===== src/rtl/linebuf_pkg.sv =====
// Shared constants and types for the double-buffered scanline buffer and its controller.
package linebuf_pkg;
  localparam int unsigned LB_IDX_W    = 9;
  localparam int unsigned LB_COLOR_W  = 6;
  localparam int unsigned LB_DATA_W   = 8;
  localparam int unsigned LB_PRIO_BIT = 6;

  typedef enum logic [1:0] {IDLE, CLEAR, RENDER, SPR_WR} lb_state_e;

  typedef struct packed {
    logic [LB_IDX_W-1:0]   idx;
    logic [LB_COLOR_W-1:0] data;
    logic                  prio;
  } lb_spr_req_t;

  // Stored pixel byte: [5:0] colour, [6] tile-priority flag, [7] reserved zero.
  function automatic logic [LB_DATA_W-1:0] lb_pixel(input logic prio,
                                                    input logic [LB_COLOR_W-1:0] color);
    return {1'b0, prio, color};
  endfunction
endpackage


===== src/rtl/linebuf_ctrl_if.sv =====
// Renderer request handshakes plus the render-side port of the line buffer.
interface linebuf_ctrl_if;
  import linebuf_pkg::*;

  logic                  tile_valid;
  logic                  tile_ready;
  logic [LB_IDX_W-1:0]   tile_idx;
  logic [LB_COLOR_W-1:0] tile_data;
  logic                  tile_prio;

  logic                  spr_valid;
  logic                  spr_ready;
  logic [LB_IDX_W-1:0]   spr_idx;
  logic [LB_COLOR_W-1:0] spr_data;
  logic                  spr_prio;

  logic                  linesel;
  logic [LB_IDX_W-1:0]   idx1;
  logic [LB_DATA_W-1:0]  wrdata1;
  logic                  wren1;
  logic [LB_DATA_W-1:0]  rddata1;

  modport master (
    output tile_valid, tile_idx, tile_data, tile_prio,
    output spr_valid, spr_idx, spr_data, spr_prio,
    output rddata1,
    input  tile_ready, spr_ready, linesel, idx1, wrdata1, wren1
  );

  modport slave (
    input  tile_valid, tile_idx, tile_data, tile_prio,
    input  spr_valid, spr_idx, spr_data, spr_prio,
    input  rddata1,
    output tile_ready, spr_ready, linesel, idx1, wrdata1, wren1
  );
endinterface


===== src/rtl/linebuf_ctrl.sv =====
// Scanline buffer sequencer: toggles halves per line, clears the render half,
// then arbitrates the single render port between tile writes and sprite read-modify-writes.
module linebuf_ctrl
  import linebuf_pkg::*;
#(
  parameter int unsigned LINE_W = 320
) (
  input  logic          clk,
  input  logic          reset,
  input  logic          line_start,
  linebuf_ctrl_if.slave lb,
  output logic          busy,
  output logic          overrun,
  input  logic          overrun_clr
);
  localparam logic [LB_IDX_W-1:0] CLR_LAST = LB_IDX_W'(LINE_W - 1);

  lb_state_e           state, state_n;
  logic [LB_IDX_W-1:0] clr_cnt, clr_cnt_n;
  logic                linesel;
  lb_spr_req_t         spr_q;

  logic                 spr_take_c;
  logic                 spr_wr_en_c;
  logic                 tile_ready_c;
  logic                 spr_ready_c;
  logic                 wren1_c;
  logic [LB_IDX_W-1:0]  idx1_c;
  logic [LB_DATA_W-1:0] wrdata1_c;

  // Transparent sprites never write; a prio-flagged tile pixel is only covered by a prio sprite.
  assign spr_wr_en_c = (spr_q.data != '0) && !(lb.rddata1[LB_PRIO_BIT] && !spr_q.prio);

  always_comb begin
    state_n      = state;
    clr_cnt_n    = clr_cnt;
    spr_take_c   = 1'b0;
    tile_ready_c = 1'b0;
    spr_ready_c  = 1'b0;
    wren1_c      = 1'b0;
    idx1_c       = '0;
    wrdata1_c    = '0;

    unique case (state)
      IDLE: ;
      CLEAR: begin
        idx1_c  = clr_cnt;
        wren1_c = 1'b1;
        if (clr_cnt == CLR_LAST) state_n = RENDER;
        else                     clr_cnt_n = clr_cnt + LB_IDX_W'(1);
      end
      RENDER: begin
        // A line start blocks new grants; the requester retries after the clear.
        if (!line_start) begin
          if (lb.tile_valid) begin
            tile_ready_c = 1'b1;
            idx1_c       = lb.tile_idx;
            wrdata1_c    = lb_pixel(lb.tile_prio, lb.tile_data);
            wren1_c      = 1'b1;
          end else if (lb.spr_valid) begin
            spr_ready_c = 1'b1;
            spr_take_c  = 1'b1;
            idx1_c      = lb.spr_idx;
            state_n     = SPR_WR;
          end
        end
      end
      SPR_WR: begin
        idx1_c    = spr_q.idx;
        wrdata1_c = lb_pixel(1'b0, spr_q.data);
        wren1_c   = spr_wr_en_c;
        state_n   = RENDER;
      end
      default: state_n = IDLE;
    endcase

    if (line_start) begin
      state_n   = CLEAR;
      clr_cnt_n = '0;
    end
  end

  always_ff @(posedge clk) begin
    if (reset) begin
      state   <= IDLE;
      clr_cnt <= '0;
      linesel <= 1'b0;
      busy    <= 1'b0;
      overrun <= 1'b0;
      spr_q   <= '0;
    end else begin
      state   <= state_n;
      clr_cnt <= clr_cnt_n;
      busy    <= (state_n == CLEAR);
      if (line_start) linesel <= ~linesel;
      if (spr_take_c) spr_q <= '{idx: lb.spr_idx, data: lb.spr_data, prio: lb.spr_prio};
      // A new line arriving mid-clear is flagged; the set takes precedence over the clear.
      if (line_start && (state == CLEAR)) overrun <= 1'b1;
      else if (overrun_clr)               overrun <= 1'b0;
    end
  end

  assign lb.tile_ready = tile_ready_c;
  assign lb.spr_ready  = spr_ready_c;
  assign lb.idx1       = idx1_c;
  assign lb.wrdata1    = wrdata1_c;
  assign lb.wren1      = wren1_c;
  assign lb.linesel    = linesel;
endmodule


===== src/flat_wrapper.sv =====
// flat-port wrapper written by rule: the top's interface ports become plain ports
module linebuf_ctrl_flat import linebuf_pkg::*;
#(
  parameter int unsigned LINE_W = 320
)
  (clk, reset, line_start, busy, overrun, overrun_clr, lb_tile_valid, lb_tile_idx, lb_tile_data, lb_tile_prio, lb_spr_valid, lb_spr_idx, lb_spr_data, lb_spr_prio, lb_rddata1, lb_tile_ready, lb_spr_ready, lb_linesel, lb_idx1, lb_wrdata1, lb_wren1);
  linebuf_ctrl_if lb_i ();
  input  logic clk;
  input  logic reset;
  input  logic line_start;
  output logic busy;
  output logic overrun;
  input  logic overrun_clr;
  input wire logic [$bits(lb_i.tile_valid)-1:0] lb_tile_valid;
  input wire logic [$bits(lb_i.tile_idx)-1:0] lb_tile_idx;
  input wire logic [$bits(lb_i.tile_data)-1:0] lb_tile_data;
  input wire logic [$bits(lb_i.tile_prio)-1:0] lb_tile_prio;
  input wire logic [$bits(lb_i.spr_valid)-1:0] lb_spr_valid;
  input wire logic [$bits(lb_i.spr_idx)-1:0] lb_spr_idx;
  input wire logic [$bits(lb_i.spr_data)-1:0] lb_spr_data;
  input wire logic [$bits(lb_i.spr_prio)-1:0] lb_spr_prio;
  input wire logic [$bits(lb_i.rddata1)-1:0] lb_rddata1;
  output wire logic [$bits(lb_i.tile_ready)-1:0] lb_tile_ready;
  output wire logic [$bits(lb_i.spr_ready)-1:0] lb_spr_ready;
  output wire logic [$bits(lb_i.linesel)-1:0] lb_linesel;
  output wire logic [$bits(lb_i.idx1)-1:0] lb_idx1;
  output wire logic [$bits(lb_i.wrdata1)-1:0] lb_wrdata1;
  output wire logic [$bits(lb_i.wren1)-1:0] lb_wren1;
  assign lb_i.tile_valid = lb_tile_valid;
  assign lb_i.tile_idx = lb_tile_idx;
  assign lb_i.tile_data = lb_tile_data;
  assign lb_i.tile_prio = lb_tile_prio;
  assign lb_i.spr_valid = lb_spr_valid;
  assign lb_i.spr_idx = lb_spr_idx;
  assign lb_i.spr_data = lb_spr_data;
  assign lb_i.spr_prio = lb_spr_prio;
  assign lb_i.rddata1 = lb_rddata1;
  assign lb_tile_ready = lb_i.tile_ready;
  assign lb_spr_ready = lb_i.spr_ready;
  assign lb_linesel = lb_i.linesel;
  assign lb_idx1 = lb_i.idx1;
  assign lb_wrdata1 = lb_i.wrdata1;
  assign lb_wren1 = lb_i.wren1;
  linebuf_ctrl #(.LINE_W(LINE_W)) u_core (.clk(clk), .reset(reset), .line_start(line_start), .lb(lb_i), .busy(busy), .overrun(overrun), .overrun_clr(overrun_clr));
endmodule

===== config.mk =====
export PLATFORM = asap7
export DESIGN_NAME = linebuf_ctrl_flat
export DESIGN_NICKNAME = d
export VERILOG_FILES = /design/src/rtl/linebuf_pkg.sv /design/src/rtl/linebuf_ctrl_if.sv /design/src/rtl/linebuf_ctrl.sv /design/src/flat_wrapper.sv
export SDC_FILE = /design/constraint.sdc
export NUM_CORES = 1
export LEC_CHECK = 0
export BUFFER_PORTS_ARGS = -buffer_cell BUFx2_ASAP7_75t_R
export CORE_ASPECT_RATIO = 0.75
export CORE_MARGIN = 1
export CORE_UTILIZATION = 45
export CORNER = TC
export CTS_CLUSTER_DIAMETER = 25
export DETAILED_ROUTE_END_ITERATION = 8
export PLACE_DENSITY = 0.73
export SETUP_SLACK_MARGIN = 50.0
export SYNTH_ARGS = -nofsm -noshare
export SYNTH_HDL_FRONTEND = slang
export SYNTH_SLANG_ARGS = --single-unit

===== constraint.sdc =====
# times in ps, capacitances in fF
create_clock -name clk -period 480 [get_ports clk]
set_input_delay 24 -clock clk [delete_from_list [all_inputs] [get_ports clk]]
set_output_delay 24 -clock clk [all_outputs]
set_load 0.5 [all_outputs]

Yosys cells after proc, flatten, opt, wreduce, memory -nomap -nowiden:

Cells that the tools add are included.

* register bits: 30
* input bits: 46
* output and inout port bits: 23
* word-level logic and storage cells: 47

* add/sub/neg operators: 1
* equality and inequality tests: 5
* multiplexer cells: 22
* bitwise logic cells: 2
* reduce and logical (&&, ||, !) cells: 9

Operators with widths (count)
* 2-to-1 mux 9 bit: 3
* case mux 9 bit (3 select lines): 1
* case mux 8 bit (2 select lines): 1
* adder 9 x 1 -> 9 bit (second input constant): 1
* equality test 9 bit (second input constant): 1
* 2-to-1 mux 1 bit: 9
* 2-to-1 mux 2 bit: 4
* 2-to-1 mux 8 bit: 1
* 2-to-1 mux 7 bit: 1
* case mux 2 bit (3 select lines): 1
* nonzero test 6 bit: 1
* equality test 2 x 1 -> 1 bit (second input constant): 2
* equality test 2 bit (second input constant): 2
* logical AND 1 bit: 3
* case mux 1 bit (3 select lines): 1
* zero test 1 bit: 2
* inverter 1 bit: 2
* AND reduction 2 bit: 1
* nonzero test 2 bit: 1
* OR reduction 2 bit: 1

Depth between registers and ports, before layout:

* word-level depth: 5
* depth in mapped cells: 6
* depth with buffers taken out: 4

Worst setup path before layout:

OpenSTA, ideal clock, no wires.

* path kind: register -> register
* start point: reg u_core.state[0]
* end point: reg u_core.spr_q[14] (netlist bit)
* library setup time: 20.1 ps
* arrival: 226.9 ps
* data required time: 459.9 ps
* path slack: 232.9 ps
* cell stages (with the launch flop): 7
* path buffers: 2
* clock period less this slack: 247.1 ps
* cell sequence: DFFHQNx1 INVx2 OR5x1 BUFx6f BUFx6f NAND2x1 OA211x2

* cells in the longest elaborated chain, start to end: 2

Ends and longest elaborated chain
* start, declared: line linebuf_ctrl.sv:18 `lb_state_e state, state_n;`
* start signal, assigned: line linebuf_ctrl.sv:92 `state <= state_n;`
* equality test 2 bit: line linebuf_ctrl.sv:44 `unique case (state)`
* 2-to-1 mux 1 bit: line linebuf_ctrl.sv:44
* end signal, assigned: line linebuf_ctrl.sv:96 `if (spr_take_c) spr_q <= '{idx: lb.spr_idx, data: lb.spr_data, prio: lb.spr_prio};`
* end, declared: line linebuf_ctrl.sv:21 `lb_spr_req_t spr_q;`

No other way between the ends.
A chain may end at the register's enable or synchronous reset.

Worst setup path in the final report:

* start point: reg u_core.state[0]
* end point: out lb_idx1[8]

* cells in the longest elaborated chain, start to end: 2
* elaborated cells on any way between the ends: 4
* classes of those cells: 3 x eq/ne; 1 x mux

Ends and longest elaborated chain
* equality test 2 bit or equality test 2 x 1 -> 1 bit (tied branches): line linebuf_ctrl.sv:44
* case mux 9 bit (3 select lines) (*): line linebuf_ctrl.sv:44
* end, declared: line flat_wrapper.sv:26 `output wire logic [$bits(lb_i.idx1)-1:0] lb_idx1;`

Mark *: on every way between the ends. The rest lies on a longest branch, timed or not.

==> metrics.md <==
| Metric | Value |
|---|---|
| Outcome | `completed` |
| DIE AREA | `~86 um2` |
| 1st-iter DRT viols | `43` |
| Post-Place Worst Slack | `136 ps` |
| Residual overflow from global routing | `0` |
| Count of buffers from port buffering | `60` |
| Vias | `about 2,000` |
| HPWL after detailed placement | `389 um` |
| Die height | `8.30 um` |
| Syn-to-layout area delta | `25.2%` |
| Synthesized flop and latch total | `30` |
| Setup repair after global routing missed its margin | `false` |
| M3 usage | `0.135` |
| Number of gates resized after cts | `0` |
| Required time of the worst setup path | `between 400 and 500 ps` |
| Tightest Hold Check Type | `primary input to flip-flop` |
| Ratio of cells with drive above 1 in the final layout | `0.522` |
| Number of H-tree levels | `2` |
| Most frequent standard cell in the layout excluding fill and tap cells | `BUFx2` |
| Peak supply drop | `0.00157 V` |
| TritonCTS clock tree | `built` |
| Distinct cells, synth | `31` |
| Final Setup Violations | `0` |
| Hold slack final | `3.06 ps` |
| Largest net degree at the start of global routing | `25` |
| Power density over cell area | `4570 nW/um2` |
| Relative slew margins | `0.671` |
| Clock-pin slew of the registers on the worst-case setup and hold paths | `approximately 29 ps` |
| Initial Util | `0.458` |
| Final worst-path cycle share | `0.842` |
| Reported leakage power | `0.0294 uW` |
| Syn Area/Cell | `roughly 0.13 um2` |
| Most frequent cells in the layout | `BUFx2, DFFHQNx1, INVx1` |
| First-pass GRT wire length | `819 um` |
| Average detailed-routed wire length per instance | `1.78 um` |
| Final #Nets | `296` |
| Final number of hold-violating endpoints | `0` |
| Drt first pass iters | `4` |
| Number of hold buffers added after CTS | `3` |
| Post-Syn Instances | `roughly 190` |
| Diode count | `0` |
| Number of buffers on the longest clock path | `2` |
| Sinks on the clock net | `30` |
| M4 usage in global routing | `0.0283` |
| Min setup slack post-route | `76.1 ps` |
| Net Count, Synth | `231` |
| Critical Path End Type | `output port` |
| Number of warnings issued by yosys | `1` |
| Number of nets with antenna violations after detailed routing | `0` |
| Worst skew pair latency | `50 ps` |
| Maximum capacitance violations | `0` |
| Data arrival time of the critical path | `~380 ps` |
| Layout Skew | `between 3 and 4 ps` |
| Category of the most critical setup path | `flip-flop to output port` |
| Global routing M2 resource utilization | `0.167` |
| Post-CTS repair timing setup buffer count | `0` |
| Core area | `52.0 um2` |
| Filler instances | `293` |
| Post-route minimum period | `404 ps` |
| Vias per Instance | `6.84` |
| Clock buffers created by TritonCTS | `5` |
| Width of the die | `10.4 um` |
| CTS root buf | `BUFx2` |
| Worst-path maximum fanout | `24` |
| Overall Global Routing Usage | `0.0752` |
| DRC viols | `0` |
| Max Freq | `between 2 and 2.5 GHz` |
| Share of synthesized area occupied by flip-flops and latches | `0.367` |
| Cell area after technology mapping | `23.8 um2` |
| Most crowded layer after global routing | `M2` |
| Sum of negative setup slack | `0 ps` |
| Routability cong. | `around 0.50` |
| Final wirelength | `528 um` |
| Type of element launching the critical path | `flip-flop` |
| Number of placement rows | `23` |
| Transition at the pin with the smallest max-transition slack | `105 ps` |
| Vias in the first global route | `1,855` |
| I/O pins | `between 60 and 70` |
| Final max-slew violation count | `0` |
worst max-delay path: stages, from the launching register on:
cell and delay (ps):
DFFHQNx1 81, INVx2 40, OR5x1 71, BUFx3 53
INVx4 31, AO222x2 33, BUFx2 18
state kept, by name, summed over array words and instances, names as in the netlist:
signal / count
u_core.busy: 1
u_core.clr_cnt: 9
u_core.lb.linesel: 1
u_core.overrun: 1
u_core.spr_q: 16
u_core.state: 2
final timing paths:
path | from | to | slack, ps | cells past startpoint
worst max-delay path | u_core.state[0] | lb_idx1[8] | 76 | 6
worst min-delay path | lb_spr_idx[2] | u_core.spr_q[9] | 3 | 2
worst max register to register | u_core.state[0] | u_core.spr_q[6] | 155 | 5
worst min register to register | u_core.clr_cnt[7] | u_core.clr_cnt[7] | 62 | 1
stage by stage:
stage | util | area [um2] | total power, uW | instances
after floorplan | - | 23.8 | 83.5 | 185
after global placement | 0.550 | 28.6 | 90.8 | 282
after detailed placement | 0.550 | 28.6 | 90.8 | 282
after global routing | 0.573 | 29.8 | 139 | 297
final | 0.573 | 29.8 | 136 | 297
after CTS | 0.568 | 29.5 | 136 | 293
synth_stat cells, drive strengths merged:
| library cell | instances | share of area |
|---|---|---|
| AND5 | 1 | 0.0049 |
| AO222 | 9 | 0.066 |
| OAI22 | 1 | 0.0061 |
| DFFHQN | 30 | 0.37 |
| AO21 | 11 | 0.040 |
| OR3 | 2 | 0.0080 |
| TIELO | 1 | 0.0018 |
| OR5 | 3 | 0.015 |
| OR4 | 3 | 0.013 |
| AOI21 | 4 | 0.020 |
| AO32 | 7 | 0.034 |
| AND4 | 2 | 0.0086 |
| AND3 | 9 | 0.034 |
| NOR2 | 11 | 0.040 |
| INV | 22 | 0.043 |
| OA211 | 18 | 0.088 |
| OAI21 | 5 | 0.024 |
| AND2 | 5 | 0.018 |
| OR2 | 10 | 0.037 |
| NAND2 | 16 | 0.059 |
| BUF | 11 | 0.047 |
| OA21 | 2 | 0.0086 |
| XNOR2 | 2 | 0.013 |
where the power goes:
group | leakage (uW) | switching [uW] | internal (uW)
registers | 0.00660 | 0.795 | 74.3
clock network | 0.000750 | 25.7 | 21.9
logic | 0.0221 | 5.93 | 7.52
total | 0.0294 | 32.4 | 104
metal layers:
| metal | share of wire | wire length [um] |
|---|---|---|
| M2 | 0.39 | 206 |
| M7 | 0 | 0 |
| M5 | 0.081 | 43 |
| M3 | 0.43 | 227 |
| M6 | 0 | 0 |
| M4 | 0.095 | 50 |
area by class of cell:
cell class,count,area [um2],share of cell area
clock buffer,8,0.714,0.0240
multi-input combinational,121,12.9,0.432
tie,1,0.0437,0.00147
tap,46,1.34,0.0450
sequential,30,8.75,0.294
timing repair buffer,69,5.06,0.170
inverter,22,1.04,0.0347
logic make-up after synthesis:
group / after synthesis / synth area share
other cells: 1 / 0.00184
flops: 30 / 0.367
compound gates: 57 / 0.288
xor+xnor: 2 / 0.0135
simple gates: 62 / 0.239
buf+inv: 33 / 0.0906
Power figures use the tool's default switching activity.
